===== config.mk =====
export PLATFORM = ihp-sg13g2
export DESIGN_NAME = alu_cmd_engine_flat
export DESIGN_NICKNAME = d
export VERILOG_FILES = /design/src/rtl/alu_pkg.sv /design/src/rtl/alu_cmd_engine_if.sv /design/src/rtl/alu_core.sv /design/src/rtl/alu_cmd_engine.sv /design/src/flat_wrapper.sv
export SDC_FILE = /design/constraint.sdc
export NUM_CORES = 1
export LEC_CHECK = 0
export ABC_AREA = 1
export BUFFER_PORTS_ARGS = -buffer_cell sg13g2_buf_2
export CAP_MARGIN = 40
export CORE_ASPECT_RATIO = 1.1
export CORE_MARGIN = 30
export CORE_UTILIZATION = 67
export CTS_CLUSTER_SIZE = 5
export DETAILED_ROUTE_END_ITERATION = 7
export PLACE_DENSITY_LB_ADDON = 0.2
export SKIP_CTS_REPAIR_TIMING = 1
export SYNTH_ARGS = -nofsm -noshare
export SYNTH_HDL_FRONTEND = slang
export SYNTH_HIERARCHICAL = 1
export SYNTH_SLANG_ARGS = --single-unit

===== constraint.sdc =====
create_clock -name clk -period 5.9 [get_ports clk]
set_input_delay 1.475 -clock clk [delete_from_list [all_inputs] [get_ports clk]]
set_output_delay 1.475 -clock clk [all_outputs]
set_load 0.03 [all_outputs]

===== src/rtl/alu_pkg.sv =====
// Shared definitions for the ALU command engine.
// Holds the opcode encodings, the frame FSM state type and the result
// value returned for unknown opcodes.
package alu_pkg;

  localparam int DATA_W = 8;
  localparam int RES_W  = 16;

  localparam logic [DATA_W-1:0] OP_ADD = 8'h00;
  localparam logic [DATA_W-1:0] OP_SUB = 8'h01;
  localparam logic [DATA_W-1:0] OP_AND = 8'h02;
  localparam logic [DATA_W-1:0] OP_OR  = 8'h03;
  localparam logic [DATA_W-1:0] OP_XOR = 8'h04;
  localparam logic [DATA_W-1:0] OP_MUL = 8'h05;

  localparam logic [RES_W-1:0] RES_ERR = 16'hFFFF;

  typedef enum logic [2:0] {
    S_OP,
    S_A,
    S_B,
    S_EX,
    S_HI,
    S_LO
  } state_t;

endpackage


===== src/rtl/alu_cmd_engine_if.sv =====
// Byte-stream bus between the receive skid buffer, the command engine and
// the TX path.
//   data_i/valid_in/ready_in     : inbound bytes (opcode, A, B)
//   data_o/valid_out/ready_out   : outbound result bytes (high byte first)
//   err_o                        : pulse, evaluated frame had unknown opcode
//   timeout_o                    : pulse, partial frame discarded
// Modport slave is the engine side, master is the environment side.
interface alu_cmd_engine_if;
  import alu_pkg::*;

  logic [DATA_W-1:0] data_i;
  logic              valid_in;
  logic              ready_in;
  logic [DATA_W-1:0] data_o;
  logic              valid_out;
  logic              ready_out;
  logic              err_o;
  logic              timeout_o;

  modport slave (
    input  data_i, valid_in, ready_out,
    output ready_in, data_o, valid_out, err_o, timeout_o
  );

  modport master (
    output data_i, valid_in, ready_out,
    input  ready_in, data_o, valid_out, err_o, timeout_o
  );

endinterface


===== src/rtl/alu_core.sv =====
// Purely combinational ALU evaluating one command frame.
// Ports:
//   op       : opcode byte
//   a, b     : unsigned operands
//   res      : 16-bit result (RES_ERR for unknown opcodes)
//   op_valid : 1 when op is a known opcode
module alu_core
  import alu_pkg::*;
(
  input  logic [DATA_W-1:0] op,
  input  logic [DATA_W-1:0] a,
  input  logic [DATA_W-1:0] b,
  output logic [RES_W-1:0]  res,
  output logic              op_valid
);

  logic [RES_W-1:0] a_ext;
  logic [RES_W-1:0] b_ext;

  // Operands are widened first so ADD keeps its carry, SUB wraps mod 2^16
  // and MUL keeps the full product.
  assign a_ext = {8'h00, a};
  assign b_ext = {8'h00, b};

  always_comb begin
    res      = RES_ERR;
    op_valid = 1'b1;
    case (op)
      OP_ADD:  res = a_ext + b_ext;
      OP_SUB:  res = a_ext - b_ext;
      OP_AND:  res = {8'h00, a & b};
      OP_OR:   res = {8'h00, a | b};
      OP_XOR:  res = {8'h00, a ^ b};
      OP_MUL:  res = a_ext * b_ext;
      default: begin
        res      = RES_ERR;
        op_valid = 1'b0;
      end
    endcase
  end

endmodule


===== src/rtl/alu_cmd_engine.sv =====
// Command engine: assembles 3-byte frames (opcode, A, B) from the inbound
// byte stream, evaluates them with alu_core and returns a 2-byte result,
// high byte first. A partial frame left idle for TIMEOUT_CYC cycles is
// dropped so a lost byte cannot misalign framing permanently.
// Ports:
//   clk, rst : clock and synchronous active-high reset
//   bus      : alu_cmd_engine_if slave (in/out byte streams, err/timeout pulses)
module alu_cmd_engine
  import alu_pkg::*;
#(
  parameter int TIMEOUT_CYC = 100000,
  parameter int CNT_W       = $clog2(TIMEOUT_CYC + 1)
) (
  input  logic                  clk,
  input  logic                  rst,
  alu_cmd_engine_if.slave       bus
);

  localparam logic [CNT_W-1:0] CNT_LAST = CNT_W'(TIMEOUT_CYC - 1);

  state_t            state;
  logic [CNT_W-1:0]  cnt;
  logic              err_q;
  logic              tmo_q;

  logic [DATA_W-1:0] op_q;
  logic [DATA_W-1:0] a_q;
  logic [DATA_W-1:0] b_q;
  logic [RES_W-1:0]  res_q;

  logic [RES_W-1:0]  core_res;
  logic              core_ok;
  logic              hs_in;
  logic              hs_out;

  alu_core u_core (
    .op       (op_q),
    .a        (a_q),
    .b        (b_q),
    .res      (core_res),
    .op_valid (core_ok)
  );

  // ready_in is a decode of the registered state; rst only masks it so no
  // byte is taken during the reset cycle.
  assign bus.ready_in  = ~rst & ((state == S_OP) | (state == S_A) | (state == S_B));
  assign bus.valid_out = (state == S_HI) | (state == S_LO);
  assign bus.err_o     = err_q;
  assign bus.timeout_o = tmo_q;

  assign hs_in  = bus.valid_in & bus.ready_in;
  assign hs_out = bus.valid_out & bus.ready_out;

  always_comb begin
    bus.data_o = 8'h00;
    if (state == S_HI)      bus.data_o = res_q[15:8];
    else if (state == S_LO) bus.data_o = res_q[7:0];
  end

  // Control: frame FSM, inter-byte timeout counter, status pulses.
  always_ff @(posedge clk) begin
    if (rst) begin
      state <= S_OP;
      cnt   <= '0;
      err_q <= 1'b0;
      tmo_q <= 1'b0;
    end else begin
      err_q <= 1'b0;
      tmo_q <= 1'b0;
      case (state)
        S_OP: begin
          cnt <= '0;
          if (hs_in) state <= S_A;
        end
        S_A, S_B: begin
          // An accepted byte always wins over a timeout firing this cycle.
          if (hs_in) begin
            cnt   <= '0;
            state <= (state == S_A) ? S_B : S_EX;
          end else if (cnt == CNT_LAST) begin
            cnt   <= '0;
            state <= S_OP;
            tmo_q <= 1'b1;
          end else begin
            cnt <= cnt + 1'b1;
          end
        end
        S_EX: begin
          cnt   <= '0;
          err_q <= ~core_ok;
          state <= S_HI;
        end
        S_HI: begin
          cnt <= '0;
          if (hs_out) state <= S_LO;
        end
        S_LO: begin
          cnt <= '0;
          if (hs_out) state <= S_OP;
        end
        default: begin
          cnt   <= '0;
          state <= S_OP;
        end
      endcase
    end
  end

  // Datapath: operand capture and result register, qualified by state only.
  always_ff @(posedge clk) begin
    if (hs_in && state == S_OP) op_q <= bus.data_i;
    if (hs_in && state == S_A)  a_q  <= bus.data_i;
    if (hs_in && state == S_B)  b_q  <= bus.data_i;
    if (state == S_EX)          res_q <= core_res;
  end

endmodule


===== src/flat_wrapper.sv =====
// flat-port wrapper written by rule: the top's interface ports become plain ports
module alu_cmd_engine_flat import alu_pkg::*;
#(
  parameter int TIMEOUT_CYC = 100000,
  parameter int CNT_W       = $clog2(TIMEOUT_CYC + 1)
)
  (clk, rst, bus_data_i, bus_valid_in, bus_ready_out, bus_ready_in, bus_data_o, bus_valid_out, bus_err_o, bus_timeout_o);
  alu_cmd_engine_if bus_i ();
  input  logic clk;
  input  logic rst;
  input wire logic [$bits(bus_i.data_i)-1:0] bus_data_i;
  input wire logic [$bits(bus_i.valid_in)-1:0] bus_valid_in;
  input wire logic [$bits(bus_i.ready_out)-1:0] bus_ready_out;
  output wire logic [$bits(bus_i.ready_in)-1:0] bus_ready_in;
  output wire logic [$bits(bus_i.data_o)-1:0] bus_data_o;
  output wire logic [$bits(bus_i.valid_out)-1:0] bus_valid_out;
  output wire logic [$bits(bus_i.err_o)-1:0] bus_err_o;
  output wire logic [$bits(bus_i.timeout_o)-1:0] bus_timeout_o;
  assign bus_i.data_i = bus_data_i;
  assign bus_i.valid_in = bus_valid_in;
  assign bus_i.ready_out = bus_ready_out;
  assign bus_ready_in = bus_i.ready_in;
  assign bus_data_o = bus_i.data_o;
  assign bus_valid_out = bus_i.valid_out;
  assign bus_err_o = bus_i.err_o;
  assign bus_timeout_o = bus_i.timeout_o;
  alu_cmd_engine #(.TIMEOUT_CYC(TIMEOUT_CYC), .CNT_W(CNT_W)) u_core (.clk(clk), .rst(rst), .bus(bus_i));
endmodule

== After elaboration in Yosys (flattened, before gate mapping) ==
Index checks and enable logic that the tools add are counted.
W data, S select, Z words.

* Memories kept: 0
* RAM bits: 0
* Latch bits: 0
* Bits in read-only memories: 0
* Bits in registers: 62
* Word-level logic and storage cells: 63

* Order comparisons: 0
* Shift-type cells: 0
* Mux-type cells: 12
* Equal/unequal tests: 15
* Add/subtract/negate cells: 3
* Bitwise gates (word level): 13
* Reductions and logical operators: 11
* $mul: 1
* Div/mod/pow operators: 0

{| class="wikitable"
|+ Operators with widths
! kind !! number
|-
| $pmux W16 S6 || 1
|-
| $add A17 B1 Y17 const B || 1
|-
| $eq A17 B17 Y1 const B || 1
|-
| $eq A8 B2 Y1 const B || 2
|-
| $eq A8 B3 Y1 const B || 2
|-
| $mul A8 B8 Y16 || 1
|-
| $mux W8 || 2
|-
| $mux W3 || 5
|-
| $pmux W3 S5 || 1
|-
| $add A8 B8 Y9 || 1
|-
| $sub A8 B8 Y9 || 1
|-
| $and A8 B8 Y8 || 1
|-
| $eq A8 B1 Y1 const B || 1
|-
| $logic_not A8 Y1 || 1
|-
| $or A8 B8 Y8 || 1
|-
| $xor A8 B8 Y8 || 1
|-
| $eq A3 B2 Y1 const B || 2
|-
| $eq A3 B3 Y1 const B || 2
|-
| $ne A2 B1 Y1 const B || 3
|-
| $reduce_or A6 Y1 || 1
|-
| $not A1 Y1 || 4
|-
| $reduce_and A4 Y1 || 1
|-
| $reduce_or A2 Y1 || 2
|-
| $reduce_or A4 Y1 || 1
|-
| 8 further kinds || 16
|}

== Longest topological paths before layout ==
Gate-level depths: netlist (run 1).

* Depth in word-level cells: 7
* Depth in mapped cells: 34

== Modules after synthesis ==
The synthesis (run 1) kept the hierarchy.

{| class="wikitable"
|+ Modules (own cells, without submodules)
! module !! times used !! area each (um^2) !! cells each !! sequential area each (um^2)
|-
| alu_core || 1 || 5711.5 || 623 || 0.0
|-
| alu_cmd_engine || 1 || 4869.8 || 285 || 3037.3
|}

== Least setup slack after synthesis (run 1) ==
No wires, ideal clock.

* Path type: input to output
* From: input port rst
* To: output port bus_ready_in
* Buffers on the path: 0
* Slack: 2.717 ns
* Data required time: 4.425 ns
* Stages on the path: 3
* Arrival time: 1.708 ns
* Cell sequence: inv_1 nand2_1 inv_1

* Longest elaborated chain between the ends: 2

{| class="wikitable"
|+ RTL lines
! element !! RTL line !! source
|-
| start, declared || flat_wrapper.sv:10 || <nowiki>input logic rst;</nowiki>
|-
| $not A1 Y1 || alu_cmd_engine.sv:46 || <nowiki>assign bus.ready_in = ~rst & ((state == S_OP) | (state == S_A) | (state == S_B));</nowiki>
|-
| $and A1 B1 Y1 || alu_cmd_engine.sv:46 ||
|-
| end, declared || flat_wrapper.sv:14 || <nowiki>output wire logic [$bits(bus_i.ready_in)-1:0] bus_ready_in;</nowiki>
|}

No other way between the ends.

== Worst setup path in the final report (run 1) ==
Ends and elaborated chain as after synthesis.

==> results.py, run 1 <==
metrics = {
    "synth": {
        "syn_inst": 908,
        "ys_ff_latch": 62,
        "ys_types": 35,
        "synth_warnings": 5,
        "seq_area_frac_synth": 0.2870,
        "syn_area_mm2": 0.01058,
        "syn_area_per_cell_um2": 11.65,
    },
    "sta": {
        "drv_fanout": 1,
        "setup_slack_ps": 2565,
        "fin_tns_setup_ps": 0,
        "setup_viol": 0,
        "slew_headroom": 0.8516,
        "finalHoldViolations": 0,
        "worst_slew_pin_slew_ps": 372.2,
        "min_period_ps": 3335,
        "clock_skew_ps": 5.023,
        "period_share": 0.5652,
        "rsz0062_at_grt": "no",
        "finalMaxSlewViolations": 0,
        "fmax_mhz": 299.9,
    },
    "clock_tree": {
        "cts-root-buf": "buf_4",
        "cts_num_sinks": 62,
        "clkSlewWorstSetupHoldPaths_ps": 30,
        "cts_made_buffers": 17,
        "htreeDepth": 4,
        "clock_latency_ps": 330,
        "cts_tree": "built",
        "clk_path_buf_depth": 2,
    },
    "final_layout": {
        "final_common_cell": "nand2_1",
        "fin_nets": 1029,
        "drive_above_1_share": 0.09046,
        "antenna_cells": 0,
        "fin_util": 0.7447,
        "final_cell_mix": "188 x nand2_1, 139 x inv_1, 95 x nor2_1",
        "syn_to_final_growth_pct": 8.110,
    },
    "route": {
        "drt_iter0_markers": 403,
        "vias": 5700,
        "wl_metal2_um": 10570,
        "drt-total-wl_um": 18770,
        "dr.pass1.iters": 5,
        "highest_layer": "Metal5",
        "wl_metal3_um": 7180,
        "dr_wl_metal4_um": 964,
        "via_per_inst": 5.605,
        "ant_nets": 0,
        "drc": 0,
        "wl_per_cell_um": 18.45,
    },
    "floorplan": {
        "tap_cells": 0,
        "rows": 34,
        "die_w_um": 179.8,
        "die_h_um": 191.8,
        "num_io_pins": 24,
        "core_region_area_mm2": 0.01536,
        "dieArea_mm2": 0.03449,
        "initial_core_util": 0.6889,
    },
    "setup_path": {
        "crit_type": "in2out",
        "cp_data_required_time_ps": 4430,
        "critPathTopFamily": "buffers and inverters",
        "crit_buf_inv": 4,
        "worstPathArrival_ps": 1860,
        "crit_fanout": 3,
        "cp_slowest_cell": "buf_2",
        "critPathMaxStageDelay_ps": 120,
        "startpoint_type": "input port",
        "crit_chain": "buf_2, inv_1, nand2_1, inv_1, buf_2",
        "endpoint_kind": "primary output",
    },
    "worst_hold_path": {
        "hp-class": "reg2reg",
    },
    "global_route": {
        "overflow": 0,
        "antenna_found_initial": 0,
        "grt_use_total": 0.07538,
        "grt_pass1_vias": 5315,
        "grt_max_degree": 17,
        "grt_pass1_wl_um": 30870,
    },
    "placement": {
        "gp_congestion": 0.4910,
        "dp_hpwl_um": 15290,
        "port_buffers": 23,
        "place_ws_ps": 2571,
    },
    "pwr": {
        "p_leak_uw": 0.2900,
        "ir_drop_v": 0.01382,
        "power_density_mw_per_mm2": 243.6,
    },
    "run_status": {
        "failed_checks": "fanout limit",
        "status": "finished with violations",
    },
    "run": {
        "maxCapViolCount": 0,
    },
}
-- final timing paths --
| check | startpoint | end | slack, ps | cells after the start |
|---|---|---|---|---|
| hold reg to reg | u_core/cnt[0] | u_core/cnt[0] | 280 | 1 |
| hold / removal | u_core/cnt[0] | u_core/cnt[0] | 280 | 1 |
| setup reg to reg | u_core/a_q[2] | u_core/res_q[15] | 2950 | 32 |
| setup / recovery | rst | bus_ready_in | 2570 | 5 |
-- cells in the mapped netlist, drive strengths merged --
library cell	instances	area share
nand3b	4	0.0048
and2	9	0.0077
nand3	54	0.046
mux2	8	0.014
a22oi	5	0.0051
buf	24	0.039
a21oi	62	0.055
nor2	98	0.068
xor2	28	0.038
inv	138	0.071
nor3	28	0.026
nand2b	18	0.016
and3	1	0.0012
nor4	3	0.0031
xnor2	43	0.059
o21ai	63	0.054
a221oi	6	0.0082
nand2	226	0.17
a21o	4	0.0048
nand4	9	0.0093
tiehi	1	0.00069
dfrbpq	62	0.29
or2	1	0.00086
nor2b	13	0.011
-- report_power, final --
part           total, uW  internal [uW]  switching (uW)
combinational       1710            682            1030
clock                323            205             119
sequential           755            699            55.7
total               2790           1590            1200
-- metal layers --
metal | vias to the layer above | global-route usage
Metal5 | - | 0
Metal4 | 4 | 0.0003883
Metal3 | 196 | 0.1034
Metal2 | 2427 | 0.2089
Metal1 | 3073 | -
-- cell families (layout without fill, tap and decap cells) --
family,count (synthesis),after routing,synth area share
flip-flops,62,62,0.2870
XOR/XNOR,71,71,0.09740
other,1,62,0.0006859
buffers and inverters,162,210,0.1103
AO/OA/AOI/OAI,140,140,0.1274
AND/OR/NAND/NOR,464,464,0.3635
multiplexers,8,8,0.01372
-- state kept, by name (all words and copies together) (netlist names) --
signal and flops:
u_core/bus.timeout_o 1, u_core/b_q 8, u_core/op_q 8, u_core/bus.err_o 1
u_core/res_q 16, u_core/state 3, u_core/cnt 17, u_core/a_q 8
-- worst reg2reg max path: cells and delay by family (launching register included) --
| family | cells | stage delay [ps] |
|---|---|---|
| simple gates | 26 | 1840 |
| buf+inv | 3 | 410 |
| flops | 1 | 250 |
| compound gates | 2 | 230 |
| mux | 1 | 110 |
-- stage by stage --
stage               power (uW)  hold WS [ps]  cell area (um^2)  instances
finish                    2787         279.3             11440       1017
floorplan                 2250         257.9             11020        969
global placement          2390         269.5             11040        998
global route              3014         301.3             11440       1017
detailed placement        2446         274.3             11040        998
CTS                       2779         284.3             11440       1017
-- final cells by class --
type	count	area (um^2)
clock buffers	17	391.9
clock inverters	2	10.89
fillers	799	3921
inverters	138	753.0
multi-input cells	683	6370
flip-flops and latches	62	3037
tie cells	62	450.0
repair buffers	53	426.4
(Power assumes the default switching activity.)
==> run 2, diff against run 1 <==
--- a/config.mk
+++ b/config.mk
@@ -5,12 +5,12 @@
 export SDC_FILE = /design/constraint.sdc
 export NUM_CORES = 1
 export LEC_CHECK = 0
-export ABC_AREA = 1
+export ABC_AREA = 0
 export BUFFER_PORTS_ARGS = -buffer_cell sg13g2_buf_2
 export CAP_MARGIN = 40
 export CORE_ASPECT_RATIO = 1.1
 export CORE_MARGIN = 30
-export CORE_UTILIZATION = 67
+export CORE_UTILIZATION = 58
 export CTS_CLUSTER_SIZE = 5
 export DETAILED_ROUTE_END_ITERATION = 7
 export PLACE_DENSITY_LB_ADDON = 0.2
==> constraint.sdc (replaced) <==
create_clock -name clk -period 2.8 [get_ports clk]
set_input_delay 0.7 -clock clk [delete_from_list [all_inputs] [get_ports clk]]
set_output_delay 0.7 -clock clk [all_outputs]
set_load 0.03 [all_outputs]
==> run 2 against run 1 <==
Against the previous run:
- the run still ends with fanout limit unresolved
- largest power group unchanged
- first-iteration DRC count fell by 16%
- register-to-register slack got worse by 2800 ps
- largest cell class unchanged
- critical path depth rose by 12
- clock power rose to 3.6 times the previous value
- final cell count rose by 0.79%
- critical endpoint is now u_core/res_q[14]
- final area rose by 14%
==> results.py, run 2 <==
metrics = {
    "floorplan": {
        "initial_core_util": 0.5843,
        "tap_cells": 0,
        "die_h_um": 207.9,
        "dieArea_mm2": 0.04043,
        "core_region_area_mm2": 0.01974,
        "num_io_pins": 24,
        "die_w_um": 194.5,
        "rows": 39,
    },
    "placement": {
        "gp_congestion": 0.4938,
        "port_buffers": 23,
        "place_ws_ps": -58.11,
        "dp_hpwl_um": 17640,
    },
    "sta": {
        "setup_viol": 0,
        "drv_fanout": 1,
        "worst_slew_pin_slew_ps": 464.9,
        "period_share": 0.9523,
        "finalMaxSlewViolations": 0,
        "finalHoldViolations": 0,
        "fmax_mhz": 375.0,
        "slew_headroom": 0.8146,
        "rsz0062_at_grt": "yes",
        "whs_ps": 315.7,
        "clock_skew_ps": 8.768,
        "min_period_ps": 2667,
        "setup_slack_ps": 133.5,
    },
    "synth": {
        "syn_area_mm2": 0.01154,
        "synth_compound_area_frac": 0.1619,
        "synth_comb_area_leader": "simple AND/OR/NAND/NOR gates",
        "ys.flop_type": "dfrbpq_1",
        "ys_ff_latch": 62,
        "synth_top_area_share": 0.2633,
        "synth.area.mux_share": 0.06921,
        "synthSimpleGateAreaFrac": 0.3000,
        "synth_warnings": 5,
        "synth_xor_area_frac": 0.1384,
        "ys_types": 35,
        "yosys.area.top_type": "dfrbpq_1",
        "synth_most_common_cell": "nand2_1",
        "seq_area_frac_synth": 0.2633,
        "syn_area_per_cell_um2": 12.93,
        "synthTopCellsByArea": "dfrbpq_1 26%, xnor2_1 10%, nand2_1 7.3%",
        "synth_common_cells": "116 x nand2_1, 81 x o21ai_1, 80 x nor2_1, 80 x xnor2_1, 62 x dfrbpq_1",
        "syn_inst": 892,
    },
    "clock_tree": {
        "cts_made_buffers": 17,
        "cts_tree": "built",
        "clock_latency_ps": 300,
        "cts-root-buf": "buf_8",
        "clkSlewWorstSetupHoldPaths_ps": 30,
        "cts_num_sinks": 62,
        "clk_path_buf_depth": 2,
        "htreeDepth": 4,
    },
    "final_layout": {
        "antenna_cells": 0,
        "fin_nets": 1037,
        "final_common_cell": "nand2_1",
        "drive_above_1_share": 0.06537,
        "fill_cells": 1071,
        "fin_util": 0.6597,
        "reg_top3": "u_core/cnt (17), u_core/res_q (16)",
        "largest_reg_flops": 17,
        "regMostFlops": "u_core/cnt",
        "final_cell_mix": "115 x nand2_1, 81 x o21ai_1, 80 x xnor2_1",
        "syn_to_final_growth_pct": 12.90,
    },
    "worst_hold_path": {
        "hold_path_startpoint": "u_core/res_q[5]",
        "hold_depth": 1,
        "hp-class": "reg2reg",
        "holdPathEnd": "u_core/res_q[5]",
    },
    "route": {
        "wl_metal2_um": 12260,
        "vias": 6236,
        "drt_iter0_markers": 338,
        "wl_metal3_um": 8827,
        "dr_wl_metal4_um": 767,
        "highest_layer": "Metal5",
        "drt-total-wl_um": 21880,
        "wl_per_cell_um": 21.34,
        "ant_nets": 0,
        "drc": 0,
        "dr.pass1.iters": 5,
        "via_per_inst": 6.084,
    },
    "setup_path": {
        "crit_type": "reg2reg",
        "timing.rr.end": "u_core/res_q[14]",
        "reg2reg_slack_ps": 130,
        "reg2reg_from": "u_core/a_q[2]",
        "reg2reg_depth": 17,
        "cp_data_required_time_ps": 2980,
        "worstPathArrival_ps": 2840,
        "startpoint_type": "flop",
        "crit_fanout": 8,
        "endpoint_kind": "flop",
    },
    "run_status": {
        "status": "finished with violations",
        "failed_checks": "fanout limit",
    },
    "run": {
        "maxCapViolCount": 0,
    },
    "pwr": {
        "power_density_mw_per_mm2": 479.6,
        "ir_drop_v": 0.01361,
        "p_leak_uw": 0.4806,
    },
    "global_route": {
        "grt_use_total": 0.07217,
        "grt_max_degree": 17,
        "antenna_found_initial": 0,
        "grt_pass1_wl_um": 35060,
        "grt_pass1_vias": 5950,
        "overflow": 0,
    },
}
## run 2: changes by cell type after synthesis, sizes merged, moves of 15 or more
cell	previous run	this run
inv	138	30
nand2	226	118
xnor2	43	80
mux2	8	44
buf	24	57
and2	9	31
nand3	54	32
o21ai	63	81
or2	1	19
nand2b	18	35
a22oi	5	20
nor2	98	83
## run 2: critical path, cell delays in order (launching register included)
cell and delay, ps:
dfrbpq_1 260, buf_2 170, nand2b_1 110, nand3_1 120, a221oi_1 220, o21ai_1 180, buf_1 110, or2_1 110
mux2_1 140, nand2_1 90, xnor2_1 110, a21o_1 140, nand4_1 110, buf_1 130, a21oi_2 140, a21o_1 140
nand4_1 120, mux2_1 140
## run 2: worst max path at each step
stage | slack (ps) | startpoint | to | cells after the start
3_5_place_dp | -60 | u_core/a_q[2] | u_core/res_q[14] | 16
6_report | 130 | u_core/a_q[2] | u_core/res_q[14] | 17
3_3_place_gp | 60 | u_core/a_q[2] | u_core/res_q[14] | 16
4_1_cts | -100 | u_core/a_q[2] | u_core/res_q[14] | 16
2_1_floorplan | 390 | u_core/b_q[3] | u_core/res_q[13] | 15
5_1_grt | -70 | u_core/b_q[3] | u_core/res_q[14] | 17
## run 2: routing by layer
layer | global-route usage | up-vias
Metal2 | 0.1921 | 2789
Metal4 | 0 | 4
Metal3 | 0.1075 | 159
Metal5 | 0 | -
Metal1 | - | 3284
## run 2: cells by family (layout without fill, tap and decap cells)
kind of cell / after synthesis / in the layout
AND/OR/NAND/NOR: 401 / 401
AO/OA/AOI/OAI: 187 / 187
multiplexers: 44 / 44
other: 1 / 62
XOR/XNOR: 110 / 110
flip-flops: 62 / 62
buffers and inverters: 87 / 159
## run 2: final cells by class
class	count	area, um^2	area share
clock inverter	2	10.89	0.0008359
sequential	62	3037	0.2332
timing repair buffer	110	861.8	0.06617
multi-input combinational	742	7749	0.5950
tie	62	450.0	0.03455
inverter	30	165.1	0.01268
clock buffer	17	749.3	0.05754
## run 2: where the power goes
| part | internal [uW] | switching (uW) |
|---|---|---|
| registers | 1490 | 145 |
| clock network | 855 | 315 |
| logic | 1420 | 2020 |
| total | 3770 | 2480 |
## run 2: through the flow
stage          area, um^2  TNS (ps)  cells  total power (uW)
2_1_floorplan       11980         0    953              4323
3_3_place_gp        12140         0    995              4829
3_5_place_dp        12140    -91.22    995              4895
4_1_cts             12900    -172.9   1014              6088
5_1_grt             13020    -102.0   1025              6679
6_report            13020         0   1025              6247
